**config.mk**
```make
export PLATFORM = asap7
export DESIGN_NAME = hrd_src_arbiter
export DESIGN_NICKNAME = d
export VERILOG_FILES = /design/src/rtl/hrd_arb_pkg.sv /design/src/rtl/rr_pick6.sv /design/src/rtl/hrd_src_arbiter.sv
export SDC_FILE = /design/constraint.sdc
export NUM_CORES = 1
export LEC_CHECK = 0
export BUFFER_PORTS_ARGS = -buffer_cell BUFx2_ASAP7_75t_R
export CORE_UTILIZATION = 64
export CORNER = WC
export CTS_BUF_LIST = BUFx4_ASAP7_75t_R BUFx8_ASAP7_75t_R
export DETAILED_ROUTE_END_ITERATION = 16
export GPL_ROUTABILITY_DRIVEN = 1
export PLACE_DENSITY = 0.89
export SLEW_MARGIN = 10
export SYNTH_ARGS = -nofsm -noshare
export SYNTH_HDL_FRONTEND = slang
export SYNTH_SLANG_ARGS = --single-unit
```
**constraint.sdc**
```tcl
# times in ps, capacitances in fF
create_clock -name clk -period 1535 [get_ports clk]
set_input_delay 307 -clock clk [delete_from_list [all_inputs] [get_ports clk]]
set_output_delay 307 -clock clk [all_outputs]
set_load 2 [all_outputs]
```
**src/rtl/hrd_arb_pkg.sv**
```systemverilog
// Shared constants and helpers for the HRD piece-data source arbiter.
package hrd_arb_pkg;

   localparam int N_SRC  = 6;
   localparam int SEL_W  = 3;
   localparam int DATA_W = 5;

   localparam logic [1:0] ST_IDLE = 2'd0;
   localparam logic [1:0] ST_CAPT = 2'd1;
   localparam logic [1:0] ST_HOLD = 2'd2;

   // Source index to one-hot request/grant vector.
   function automatic logic [N_SRC-1:0] onehot(input logic [SEL_W-1:0] idx);
      onehot = N_SRC'(1) << idx;
   endfunction

endpackage

```
**src/rtl/rr_pick6.sv**
```systemverilog
// Rotating-priority picker: first set request bit after 'last', wrapping 5->0.
module rr_pick6
   import hrd_arb_pkg::*;
(
   input  logic [N_SRC-1:0] req,
   input  logic [SEL_W-1:0] last,
   output logic [SEL_W-1:0] winner,
   output logic             found
);

   logic [SEL_W:0] cand;

   // Scan candidates last+1 .. last+N_SRC (mod N_SRC); the earliest set bit wins.
   always_comb begin
      winner = '0;
      found  = 1'b0;
      cand   = '0;
      for (int k = 1; k <= N_SRC; k++) begin
         cand = {1'b0, last} + (SEL_W+1)'(k);
         if (cand >= (SEL_W+1)'(N_SRC))
            cand = cand - (SEL_W+1)'(N_SRC);
         if (!found && req[cand[SEL_W-1:0]]) begin
            found  = 1'b1;
            winner = cand[SEL_W-1:0];
         end
      end
   end

endmodule

```
**src/rtl/hrd_src_arbiter.sv**
```systemverilog
// Round-robin arbiter and capture controller for the 6-source piece-data mux.
// One transfer at a time: grant (sel/gnt), capture mux output, hold until accepted.
module hrd_src_arbiter
   import hrd_arb_pkg::*;
(
   input  logic              clk,
   input  logic              rst_n,
   input  logic [N_SRC-1:0]  req,
   input  logic [DATA_W-1:0] din,
   output logic [SEL_W-1:0]  sel,
   output logic [N_SRC-1:0]  gnt,
   output logic [N_SRC-1:0]  ack,
   output logic [DATA_W-1:0] dout,
   output logic              dout_valid,
   input  logic              dout_ready
);

   logic [1:0]       state;
   logic [1:0]       state_nxt;
   logic [SEL_W-1:0] last;
   logic [SEL_W-1:0] pick;
   logic             found;
   logic             do_grant;
   logic             do_capt;
   logic             do_accept;

   rr_pick6 u_pick (
      .req    (req),
      .last   (last),
      .winner (pick),
      .found  (found)
   );

   // State register.
   always_ff @(posedge clk) begin
      if (!rst_n)
         state <= ST_IDLE;
      else
         state <= state_nxt;
   end

   // Next-state logic; the unused encoding falls back to IDLE.
   always_comb begin
      state_nxt = state;
      case (state)
         ST_IDLE: if (found) state_nxt = ST_CAPT;
         ST_CAPT: state_nxt = ST_HOLD;
         ST_HOLD: if (dout_valid && dout_ready) state_nxt = ST_IDLE;
         default: state_nxt = ST_IDLE;
      endcase
   end

   // Per-state load strobes for the registered outputs.
   always_comb begin
      do_grant  = (state == ST_IDLE) && found;
      do_capt   = (state == ST_CAPT);
      do_accept = (state == ST_HOLD) && dout_valid && dout_ready;
   end

   // Output and arbitration-history registers. The mux has had a full cycle
   // on the registered sel by the time CAPT samples din. ack mirrors gnt for
   // the single cycle following capture.
   always_ff @(posedge clk) begin
      if (!rst_n) begin
         sel        <= '0;
         gnt        <= '0;
         ack        <= '0;
         dout       <= '0;
         dout_valid <= 1'b0;
         last       <= SEL_W'(N_SRC-1);
      end else begin
         ack <= do_capt ? gnt : '0;
         if (do_grant) begin
            sel <= pick;
            gnt <= onehot(pick);
         end
         if (do_capt) begin
            dout       <= din;
            dout_valid <= 1'b1;
         end
         if (do_accept) begin
            dout_valid <= 1'b0;
            gnt        <= '0;
            last       <= sel;
         end
      end
   end

endmodule

```
**asap7_excerpts/config.mk**
```make
# From asap7/config.mk (excerpt)
# The design's config.mk overrides what is set with ?=.
export DONT_USE_CELLS          = *x1p*_ASAP7* *xp*_ASAP7*
export DONT_USE_CELLS          += SDF* ICG*
export PLACE_DENSITY ?= 0.60
export MIN_ROUTING_LAYER       ?= M2
export MIN_CLK_ROUTING_LAYER   ?= M4
export MAX_ROUTING_LAYER       ?= M7
```
**asap7_excerpts/tech.lef**
```lef
# From asap7/lef/asap7_tech_1x_201209.lef (excerpt)
LAYER M2
  TYPE ROUTING ;
  DIRECTION HORIZONTAL ;
  WIDTH 0.018 ;
  PITCH 0.045 0.036 ;
END M2
LAYER M3
  TYPE ROUTING ;
  DIRECTION VERTICAL ;
  PITCH 0.036 ;
  WIDTH 0.018 ;
END M3
LAYER M4
  TYPE ROUTING ;
  DIRECTION HORIZONTAL ;
  PITCH 0.048 ;
  WIDTH 0.024 ;
END M4
LAYER M5
  TYPE ROUTING ;
  DIRECTION VERTICAL ;
  PITCH 0.048 ;
  WIDTH 0.024 ;
END M5
LAYER M6
  TYPE ROUTING ;
  DIRECTION HORIZONTAL ;
  PITCH 0.064 ;
  WIDTH 0.032 ;
END M6
LAYER M7
  TYPE ROUTING ;
  DIRECTION VERTICAL ;
  PITCH 0.064 ;
  WIDTH 0.032 ;
  TYPE ROUTING ;
  DIRECTION VERTICAL ;
END M7
# From asap7/lef/asap7sc7p5t_28_R_1x_220121a.lef (excerpt)
SITE asap7sc7p5t
  CLASS CORE ;
  SIZE 0.054 BY 0.270 ;
END asap7sc7p5t
```
**asap7_excerpts/setRC.tcl**
```tcl
# From asap7/setRC.tcl (excerpt)
# kohm/um and fF/um, for estimates until the routed wires are extracted.
set_layer_rc -layer M2 -resistance 4.62311E-02 -capacitance 1.84542E-01
set_layer_rc -layer M3 -resistance 3.63251E-02 -capacitance 1.53955E-01
set_layer_rc -layer M4 -resistance 2.03083E-02 -capacitance 1.89434E-01
set_layer_rc -layer M5 -resistance 1.93005E-02 -capacitance 1.71593E-01
set_layer_rc -layer M6 -resistance 1.18619E-02 -capacitance 1.76146E-01
set_layer_rc -layer M7 -resistance 1.25311E-02 -capacitance 1.47030E-01
set_wire_rc -signal -resistance 3.23151E-02 -capacitance 1.73323E-01
set_wire_rc -clock -resistance 5.13971E-02 -capacitance 1.44549E-01
```
**asap7_excerpts/cells.lib**
```liberty
/* An excerpt, not the whole library; the values are those that the flow read. Cells: for some kinds
   of gate, the type with the most total area after synthesis of run 1. It also covers part of the
   worst setup path after synthesis of run 1. Delay tables are given for some arcs of that path, cut
   to the rows and columns near its slews and loads. Where several tables fit an arc's edges, the
   slowest sets its delay; tables that set no delay on this path are left out. Units and nominal
   conditions, the same in each file, are given once. Other cells, attributes and tables are
   omitted. */
/* asap7/lib/NLDM/asap7sc7p5t_INVBUF_RVT_SS_nldm_220122.lib.gz */
library (asap7sc7p5t_INVBUF_RVT_SS_nldm_211120) {
  delay_model : table_lookup;
  capacitive_load_unit (1,ff);
  leakage_power_unit : "1pW";
  time_unit : "1ps";
  voltage_unit : "1V";
  nom_temperature : 100;
  nom_voltage : 0.63;
  operating_conditions (PVT_0P63V_100C) {
    process : 1;
    temperature : 100;
    voltage : 0.63;
  }
  lu_table_template (delay_template_7x7_x1) {
    variable_1 : input_net_transition;
    variable_2 : total_output_net_capacitance;
  }
  cell (BUFx3_ASAP7_75t_R) {
    area : 0.08748;
    pin (Y) {
      direction : output;
      function : "A";
      max_capacitance : 92.16;
      timing () {
        related_pin : "A";
        timing_sense : positive_unate;
        timing_type : combinational;
        cell_fall (delay_template_7x7_x1) {
          index_1 ("10, 20, 40");
          index_2 ("1.44, 2.88");
          values ( \
            "26.432, 29.8185", \
            "30.0864, 33.4763", \
            "37.0392, 40.4033" \
          );
        }
      }
    }
    pin (A) {
      direction : input;
      capacitance : 0.587707;
    }
  }
  cell (INVx1_ASAP7_75t_R) {
    area : 0.04374;
    leakage_power () {
      value : 707.158;
    }
    pin (Y) {
      direction : output;
      function : "!A";
      max_capacitance : 46.08;
    }
    pin (A) {
      direction : input;
      capacitance : 0.578766;
    }
  }
}
/* asap7/lib/NLDM/asap7sc7p5t_OA_RVT_SS_nldm_211120.lib.gz */
library (asap7sc7p5t_OA_RVT_SS_nldm_211120) {
  lu_table_template (delay_template_7x7_x1) {
    variable_1 : input_net_transition;
    variable_2 : total_output_net_capacitance;
  }
  cell (OA211x2_ASAP7_75t_R) {
    area : 0.11664;
    leakage_power () {
      value : 2244.72;
    }
    pin (Y) {
      direction : output;
      function : "(A1 * B * C) + (A2 * B * C)";
      max_capacitance : 92.16;
      timing () {
        related_pin : "B";
        timing_sense : positive_unate;
        timing_type : combinational;
        when : "(A1 * A2 * C)";
        cell_fall (delay_template_7x7_x1) {
          index_1 ("10, 20, 40, 80");
          index_2 ("1.44, 2.88, 5.76");
          values ( \
            "54.3689, 60.5942, 70.3764", \
            "57.5715, 63.7942, 73.5612", \
            "64.5959, 70.8144, 80.6286", \
            "79.7972, 85.8514, 95.6142" \
          );
        }
      }
      timing () {
        related_pin : "B";
        timing_sense : positive_unate;
        timing_type : combinational;
        when : "(A1 * !A2 * C)";
        cell_fall (delay_template_7x7_x1) {
          index_1 ("5, 10, 20, 40, 80");
          index_2 ("1.44, 2.88, 5.76");
          values ( \
            "52.4219, 58.8562, 68.9501", \
            "54.1305, 60.556, 70.6417", \
            "57.3654, 63.7964, 73.8898", \
            "64.431, 70.8505, 80.9167", \
            "79.6547, 86.0383, 96.0934" \
          );
        }
      }
    }
    pin (A1) {
      direction : input;
      capacitance : 0.452518;
    }
    pin (A2) {
      direction : input;
      capacitance : 0.481403;
    }
    pin (B) {
      direction : input;
      capacitance : 0.364942;
    }
    pin (C) {
      direction : input;
      capacitance : 0.375156;
    }
  }
}
/* asap7/lib/NLDM/asap7sc7p5t_SEQ_RVT_SS_nldm_220123.lib */
library (asap7sc7p5t_SEQ_RVT_SS_nldm_220123) {
  cell (DFFHQNx1_ASAP7_75t_R) {
    area : 0.2916;
    leakage_power () {
      value : 3148.24;
    }
    pin (QN) {
      direction : output;
      function : "IQN";
      max_capacitance : 46.08;
    }
    pin (CLK) {
      direction : input;
      capacitance : 0.446638;
    }
    pin (D) {
      direction : input;
      capacitance : 0.524726;
    }
    ff (IQN,IQNN) {
      clocked_on : "CLK";
      next_state : "!D";
    }
  }
}
/* asap7/lib/NLDM/asap7sc7p5t_SIMPLE_RVT_SS_nldm_211120.lib.gz */
library (asap7sc7p5t_SIMPLE_RVT_SS_nldm_211120) {
  lu_table_template (delay_template_7x7_x1) {
    variable_1 : input_net_transition;
    variable_2 : total_output_net_capacitance;
  }
  cell (AND5x1_ASAP7_75t_R) {
    area : 0.11664;
    pin (Y) {
      direction : output;
      function : "(A * B * C * D * E)";
      max_capacitance : 368.64;
      timing () {
        related_pin : "D";
        timing_sense : positive_unate;
        timing_type : combinational;
        cell_fall (delay_template_7x7_x1) {
          index_1 ("20, 40, 80");
          index_2 ("5.76, 11.52");
          values ( \
            "62.8315, 91.0176", \
            "70.1828, 98.3642", \
            "82.8294, 111.037" \
          );
        }
      }
    }
    pin (A) {
      direction : input;
      capacitance : 0.481024;
    }
    pin (B) {
      direction : input;
      capacitance : 0.433086;
    }
    pin (C) {
      direction : input;
      capacitance : 0.431762;
    }
    pin (D) {
      direction : input;
      capacitance : 0.431474;
    }
    pin (E) {
      direction : input;
      capacitance : 0.469494;
    }
  }
  cell (NAND2x1_ASAP7_75t_R) {
    area : 0.08748;
    pin (Y) {
      direction : output;
      function : "(!A) + (!B)";
      max_capacitance : 46.08;
      timing () {
        related_pin : "B";
        timing_sense : negative_unate;
        timing_type : combinational;
        cell_fall (delay_template_7x7_x1) {
          index_1 ("5, 10");
          index_2 ("1.44, 2.88, 5.76");
          values ( \
            "12.295, 18.7377, 31.3295", \
            "13.9157, 20.2713, 32.9274" \
          );
        }
      }
    }
    pin (A) {
      direction : input;
      capacitance : 0.924899;
    }
    pin (B) {
      direction : input;
      capacitance : 0.924444;
    }
  }
  cell (OR4x1_ASAP7_75t_R) {
    area : 0.10206;
    pin (Y) {
      direction : output;
      function : "(A) + (B) + (C) + (D)";
      max_capacitance : 46.08;
      timing () {
        related_pin : "C";
        timing_sense : positive_unate;
        timing_type : combinational;
        cell_fall (delay_template_7x7_x1) {
          index_1 ("5, 10, 20");
          index_2 ("1.44, 2.88, 5.76");
          values ( \
            "62.1563, 72.2673, 88.9718", \
            "63.1459, 73.2411, 89.9646", \
            "65.0076, 75.1061, 91.827" \
          );
        }
      }
    }
    pin (A) {
      direction : input;
      capacitance : 0.553988;
    }
    pin (B) {
      direction : input;
      capacitance : 0.50988;
    }
    pin (C) {
      direction : input;
      capacitance : 0.505853;
    }
    pin (D) {
      direction : input;
      capacitance : 0.524946;
    }
  }
}
```
Use of the excerpt's cells after synthesis of run 1
Cells by type: DFFHQNx1 (count 26, area 7.582 um2); OA211x2 (count 14, area 1.633 um2); INVx1 (count 36, area 1.575 um2); NAND2x1 (count 15, area 1.312 um2); OR4x1 (count 10, area 1.021 um2); AND5x1 (count 3, area 0.350 um2); BUFx3 (count 4, area 0.350 um2); types not in the excerpt (28) (count 150, area 15.353 um2); total (count 258, area 29.175 um2).

Cell delays on the worst setup path before layout of run 1
Ideal clock, no wire load.

Path type: input to register. Arrival at the input port: 307.0 ps.

Arcs: NAND2x1 (timing arc B->Y, edge in and out rise->fall, input slew 0.0 ps, output load 2.05 fF, arc delay 13.5 ps, arrival at the output 320.5 ps); OA211x2 (timing arc B->Y, edge in and out fall->fall, input slew 32.5 ps, output load 2.22 fF, arc delay 65.3 ps, arrival at the output 385.8 ps); OR3x2 (timing arc B->Y, edge in and out fall->fall, input slew 28.5 ps, output load 3.15 fF, arc delay 65.5 ps, arrival at the output 451.3 ps); OA211x2 (timing arc B->Y, edge in and out fall->fall, input slew 32.2 ps, output load 3.26 fF, arc delay 69.4 ps, arrival at the output 520.7 ps); AND5x1 (timing arc D->Y, edge in and out fall->fall, input slew 33.8 ps, output load 0.51 fF, arc delay 42.2 ps, arrival at the output 562.9 ps); OR4x1 (timing arc C->Y, edge in and out fall->fall, input slew 12.2 ps, output load 3.92 fF, arc delay 79.7 ps, arrival at the output 642.6 ps); OR2x2 (timing arc B->Y, edge in and out fall->fall, input slew 53.9 ps, output load 0.36 fF, arc delay 44.5 ps, arrival at the output 687.1 ps); OA211x2 (timing arc B->Y, edge in and out fall->fall, input slew 13.3 ps, output load 0.59 fF, arc delay 51.8 ps, arrival at the output 738.9 ps); BUFx3 (timing arc A->Y, edge in and out fall->fall, input slew 20.1 ps, output load 0.52 fF, arc delay 28.0 ps, arrival at the output 766.8 ps).

Data arrival time: 766.8 ps. Data required time: 1526.8 ps. Setup slack: 759.9 ps.

==> run summary, run 1 <==
syn avg cell area: 0.113 um2
cells after synthesis: 258
Slew Limit Fails: 0
pin count of the biggest net entering global routing: 23
H-tree depth: 1
wirelength, routed: 566 um
cell leakage power: 388 nW
Max transition margin: 24.3%
CTS max path bufs: 2
worst-path fanout max: 20
Pwr per Cell Area: 1270 mW/mm2
setup TNS: 0 ps
Total Nets Final: 286
syn_nets: 272
Clk pwr share: 19.4%
all-layer global routing usage: 9.13%
area taken by multi-input logic gates: 17.8 um2
via count: 2,387
Warnings, synthesis: 1
Slew @ Worst Pin: 242 ps
max-cap violations: 0
number of global-route vias before repair: 2,066
post-CTS setup buffers: 0
post-synth top area share: 26.0%
Adder-Cell Fraction of Synth Area: 0%
# fillers: 245
final worst path period need: 787 ps
Die ar.: 76.6 um2
Clk Latency, worst-skew pair: 78 ps
antenna viol nets, final: 0
Hold Fails Final Rpt: 0
register area: 7.58 um2
# diodes: 0
clk root buf: BUFx4
DR vias/cell: 7.48
min-delay worst type: reg2reg
port bufs: 34
Layout area overhead: 7.74%
Tcrit/Tclk final: 51.3%
switching power: 12.6 uW
worst vdd ir: 0.000418 V
Die Span X: 8.75 um
io pins: 35
Util after Layout: 72.4%
Setup crit end kind: register
XOR/XNOR Fraction of Synth Area: 0.550%
post_cts resized: 0
Final WS setup: 748 ps
Crit Path Category: reg2reg
share of cells above drive strength 1: 35.1%
compound-gate portion of the synthesized area: 29.0%
status: completed
Wirelength per Cell: 1.77 um
Synth async-reset ratio: 0%
WP data required: 1611 ps
switch share: 31.5%
pre-CTS WS: 725 ps
drt first-iter violations: 66
DR pass1 iterations: 4
RSZ-0062 raised after global routing: no
hold slack: 91.4 ps
core area: 43.4 um2
first-pass GRT wire length: 925 um
CTS tree: done
sequential fraction of the synthesis area: 26.0%
Inserted Clock Buffers: 3
logic gate share of total power: 34.1%
Simple-Gate Fraction of Synth Area: 31.5%
worst path arrival time: 863 ps
top post-synthesis cells by area: DFFHQNx1 (26%), OA211x2 (5.6%), INVx1 (5.4%)
GR Overflow Total: 0
CP Launch Type: register
Starting Density: 67.2%
post-DP HPWL: 421 um
most common cell in the netlist: INVx1
Sink Count: 26
gpl congestion: 0.527
#FFs+latches synth: 26
largest family of logic cells by synthesized area: simple AND/OR/NAND/NOR gates
die height: 8.75 um
Mapped Area: 29.2 um2
Worst-path clk slew: 42 ps
clk_skew: 4.74 ps
CTS Hold Buffers Added: 0
f_max: 1270 MHz
Synth Flop Type: DFFHQNx1
sequential fraction of design power: 46.5%
most frequent cells after synthesis: INVx1 (36), DFFHQNx1 (26), BUFx2 (21), AND2x2 (17)
library cells used by synthesis: 35
final number of setup-violating endpoints: 0
leading area contributor after synthesis: DFFHQNx1
# DRC: 0
Cell Int Power: 26.9 uW
Row Count: 24
[state kept, by name, summed over array words and instances, names as in the netlist]
register	count
dout_valid	1
state	2
gnt	6
ack	6
last	3
sel	3
dout	5
[worst max-delay path, stage by stage, from the launching register on]
cell      delay (ps)
DFFHQNx1         185
INVx1            120
OA211x2          109
OR3x2             68
OA211x2           73
AND5x1            44
OR4x1             83
OR2x2             47
OA211x2           52
[per-layer routing]
layer / share of wire, % / track usage [%] / wire length, um / vias up
M1: - / - / - / 941
M2: 36 / 22.0 / 203 / 1233
M3: 48 / 17.7 / 273 / 185
M4: 12 / 2.41 / 66 / 28
M5: 3.9 / 2.13 / 22 / 0
M6: 0 / 0 / 0 / 0
M7: 0 / 0 / 0 / -
[layout by cell type, fill, tap and decap left out, types with 5 or more instances in the layout]
cell type	Yosys	final
AND2x2	17	17
OR2x2	5	5
BUFx2	21	36
OR3x1	9	9
AOI21x1	6	6
AND3x1	16	16
OA211x2	14	14
AO32x1	5	5
NOR3x1	5	5
INVx1	36	36
AO21x1	16	16
DFFHQNx1	26	26
AND4x1	10	10
OA21x2	11	11
NAND2x1	15	15
OR4x1	10	10
[path summary, 6_finish.rpt]
kind              slack [ps]                  from  depth (start not counted)                   to
hold reg to reg           91   gnt[4]$_SDFFE_PP0P_                          2    ack[4]$_SDFF_PN0_
setup reg to reg         748  last[1]$_SDFFE_PN0P_                          8  sel[1]$_SDFFE_PN0P_
setup / recovery         748  last[1]$_SDFFE_PN0P_                          8  sel[1]$_SDFFE_PN0P_
hold / removal            91   gnt[4]$_SDFFE_PP0P_                          2    ack[4]$_SDFF_PN0_
[per-stage QoR]
stage | instances | area (um2) | total power, mW
floorplan | 258 | 29.2 | 0.0308
global placement | 315 | 31.1 | 0.0325
detailed placement | 315 | 31.1 | 0.0326
CTS | 319 | 31.4 | 0.0398
global route | 319 | 31.4 | 0.0409
finish | 319 | 31.4 | 0.0399
[layout make-up]
class | count | share of cell area (%)
Multi-Input combinational cell | 168 | 56.7
Clock inverter | 1 | 0.232
Inverter | 37 | 5.19
Sequential cell | 26 | 24.1
Timing Repair Buffer | 36 | 8.35
Clock buffer | 3 | 0.974
Tap cell | 48 | 4.45
[power groups by stage]
stage | clock network, mW | logic, mW | registers (mW)
final | 0.00773 | 0.0136 | 0.0185
after CTS | 0.00772 | 0.0135 | 0.0185
after floorplan | 0 | 0.0119 | 0.0189
after global routing | 0.00808 | 0.0142 | 0.0186
after global placement | 0 | 0.0133 | 0.0192
after detailed placement | 0 | 0.0134 | 0.0192
[logic make-up after synthesis]
family                    count (synthesis)
and+or+nand+nor                          96
AOI/OAI and AO/OA                        71
xor gates and xnor gates                  1
buffers and inverters                    64
DFF                                      26
Power figures use the tool's default switching activity.
==> run 2: changes to the inputs <==
- CORE_UTILIZATION: 64 -> 53
- PLACE_DENSITY: 0.89 -> 0.79
- clock period: 1535 -> 635 ps (I/O delays scaled with it)
==> run summary, run 2 (synthesis gave the netlist of run 1 again) <==
CTS tree: done
min-delay worst type: reg2reg
Row Count: 27 (+13%)
CP startpoint: last[0]$_SDFFE_PN1P_
Wirelength per Cell: 1.70 um (-4.2%)
CP bufs+invs: 2 (+1)
crit path to: gnt[4]$_SDFFE_PP0P_
M2 Wirelength: 209 um (+3.0%)
most frequent cells in the layout: BUFx2 (39), INVx1 (36), DFFHQNx1 (26)
DR vias/cell: 7.08 (-5.4%)
via count: 2,336 (-2.1%)
worst vdd ir: 0.00110 V (+160%)
die height: 9.42 um (+7.6%)
critical-path cell list: BUFx6f, INVx2, AND2x2, OR4x1, AND2x2, OR5x1, AO33x2, OA211x2, OA21x2
r2r endpoint: gnt[4]$_SDFFE_PP0P_
drt first-iter violations: 34 (-48%)
max-cap violations: 0 (unchanged)
logic gate share of total power: 34.1% (about the same)
wirelength, routed: 561 um (-0.88%)
first-pass GRT wire length: 918 um (-0.76%)
Inserted Clock Buffers: 3 (unchanged)
leading registers by flop count: ack: 6 flops, gnt: 6 flops, dout: 5 flops
Clk Latency, worst-skew pair: 78 ps (about the same)
pin count of the biggest net entering global routing: 31 (+35%)
worst r2r src: last[0]$_SDFFE_PN1P_
CP delay by family, top: simple AND/OR/NAND/NOR gates
status: completed
f_max: 1610 MHz (+27%)
CTS max path bufs: 2 (unchanged)
Cell Int Power: 65.3 uW (+140%)
# diodes: 0 (unchanged)
Util after Layout: 60.0% (-12 points)
Layout area overhead: 10.1%
all-layer global routing usage: 7.80% (-1.3 points)
clk root buf: BUFx4
antenna viol nets, final: 0 (unchanged)
CP max-delay cell: DFFHQNx1
Setup crit end kind: register
Clk pwr share: 19.4% (about the same)
placed cells: 326 (+3.5%)
number of global-route vias before repair: 2,077 (+0.53%)
post-CTS setup buffers: 0 (unchanged)
post_cts resized: 0 (unchanged)
non-filler cells, final: 330 (+3.4%)
H-tree depth: 1 (unchanged)
gpl congestion: 0.509 (-3.3%)
crit-path max cell delay: 91 ps (-95 ps)
GR Overflow Total: 0 (unchanged)
sequential fraction of design power: 46.5% (about the same)
Crit Path Category: reg2reg
clk_skew: 4.55 ps (-0.185 ps)
core area: 53.5 um2 (+23%)
Hold Fails Final Rpt: 0 (unchanged)
Sink Count: 26 (unchanged)
M3 WL: 271 um (-0.73%)
Die ar.: 88.7 um2 (+16%)
# DRC: 0 (unchanged)
CTS Hold Buffers Added: 0 (unchanged)
WP depth: 9 (+1)
post-DP HPWL: 436 um (+3.7%)
setup TNS: 0 ps (unchanged)
R2R cell count: 9 (+1)
final worst path period need: 621 ps (-166 ps)
Total Nets Final: 291 (+1.7%)
Starting Density: 54.5% (-13 points)
Worst-path clk slew: 42 ps (about the same)
Slew Limit Fails: 0 (unchanged)
worst path arrival time: 699 ps (-164 ps)
reg2reg setup slack: 14 ps (-734 ps)
most common cell after layout, fill and taps aside: BUFx2
io pins: 35 (unchanged)
DR pass1 iterations: 4 (unchanged)
switching power: 30.3 uW (+140%)
switch share: 31.6% (+0.049 points)
WP data required: 713 ps (-898 ps)
port bufs: 34 (unchanged)
Max transition margin: 64.3% (+40 points)
Most Frequent Cell on Critical Path: AND2x2
Die Span X: 9.42 um (+7.6%)
Tcrit/Tclk final: 97.9% (+47 points)
Pwr per Cell Area: 2990 mW/mm2 (+140%)
share of cells above drive strength 1: 36.2% (+1.2 points)
Slew @ Worst Pin: 114 ps (-128 ps)
RSZ-0062 raised after global routing: no
final number of setup-violating endpoints: 0 (unchanged)
CP Launch Type: register
M4 wire len: 56 um (-15%)
worst-path fanout max: 30 (+50%)
cell leakage power: 404 nW (+4.2%)
[run 2: cell types whose count changed in the layout (fill, tap and decap cells not counted), sizes merged]
cell,change
BUF,+5
[run 2: layout make-up]
type,count,area (um2)
sequential,26,7.58
clock buffer,3,0.306
inverter,37,1.63
clock inverter,1,0.0729
tap,54,1.57
multi-input combinational,168,17.8
fill,310,21.4
timing repair buffer,41,3.13
[run 2: how the worst min path moves through the flow]
| stage | to | cells after the start | startpoint |
|---|---|---|---|
| finish | ack[4]$_SDFF_PN0_ | 2 | gnt[4]$_SDFFE_PP0P_ |
| global route | dout[1]$_SDFFE_PN0P_ | 2 | din[1] |
| CTS | ack[4]$_SDFF_PN0_ | 2 | gnt[4]$_SDFFE_PP0P_ |
| detailed placement | ack[4]$_SDFF_PN0_ | 2 | gnt[4]$_SDFFE_PP0P_ |
| global placement | ack[4]$_SDFF_PN0_ | 2 | gnt[4]$_SDFFE_PP0P_ |
| floorplan | last[0]$_SDFFE_PN1P_ | 2 | sel[0]$_SDFFE_PN0P_ |
[run 2: per-layer routing]
layer	up-vias	GRT usage [%]	part of all wire [%]
M1	951	-	-
M4	29	2.00	10
M7	-	0	0
M6	0	0	0
M2	1213	18.0	37
M5	0	2.04	4.1
M3	143	15.6	48
[run 2: worst min-delay path, cell delays in order, from the launching register on]
cell,delay (ps)
DFFHQNx1,77
INVx1,17
AND3x1,24
[run 2: through the flow]
| stage | power (mW) | setup slack (ps) | hold slack (ps) | cell area [um2] |
|---|---|---|---|---|
| finish | 0.0959 | 13.6 | 90.0 | 32.1 |
| global route | 0.0988 | 0.471 | 91.8 | 32.1 |
| CTS | 0.0960 | 22.0 | 90.7 | 32.1 |
| detailed placement | 0.0786 | 20.9 | 90.9 | 31.7 |
| global placement | 0.0784 | 27.5 | 90.8 | 31.7 |
| floorplan | 0.0738 | 39.9 | 93.1 | 29.2 |
[run 2: power groups by stage]
stage               logic (mW)  clock network (mW)  registers [mW]
floorplan               0.0282                   0          0.0456
global placement        0.0323                   0          0.0462
detailed placement      0.0324                   0          0.0462
CTS                     0.0326              0.0188          0.0446
global route            0.0342              0.0199          0.0447
finish                  0.0327              0.0187          0.0446
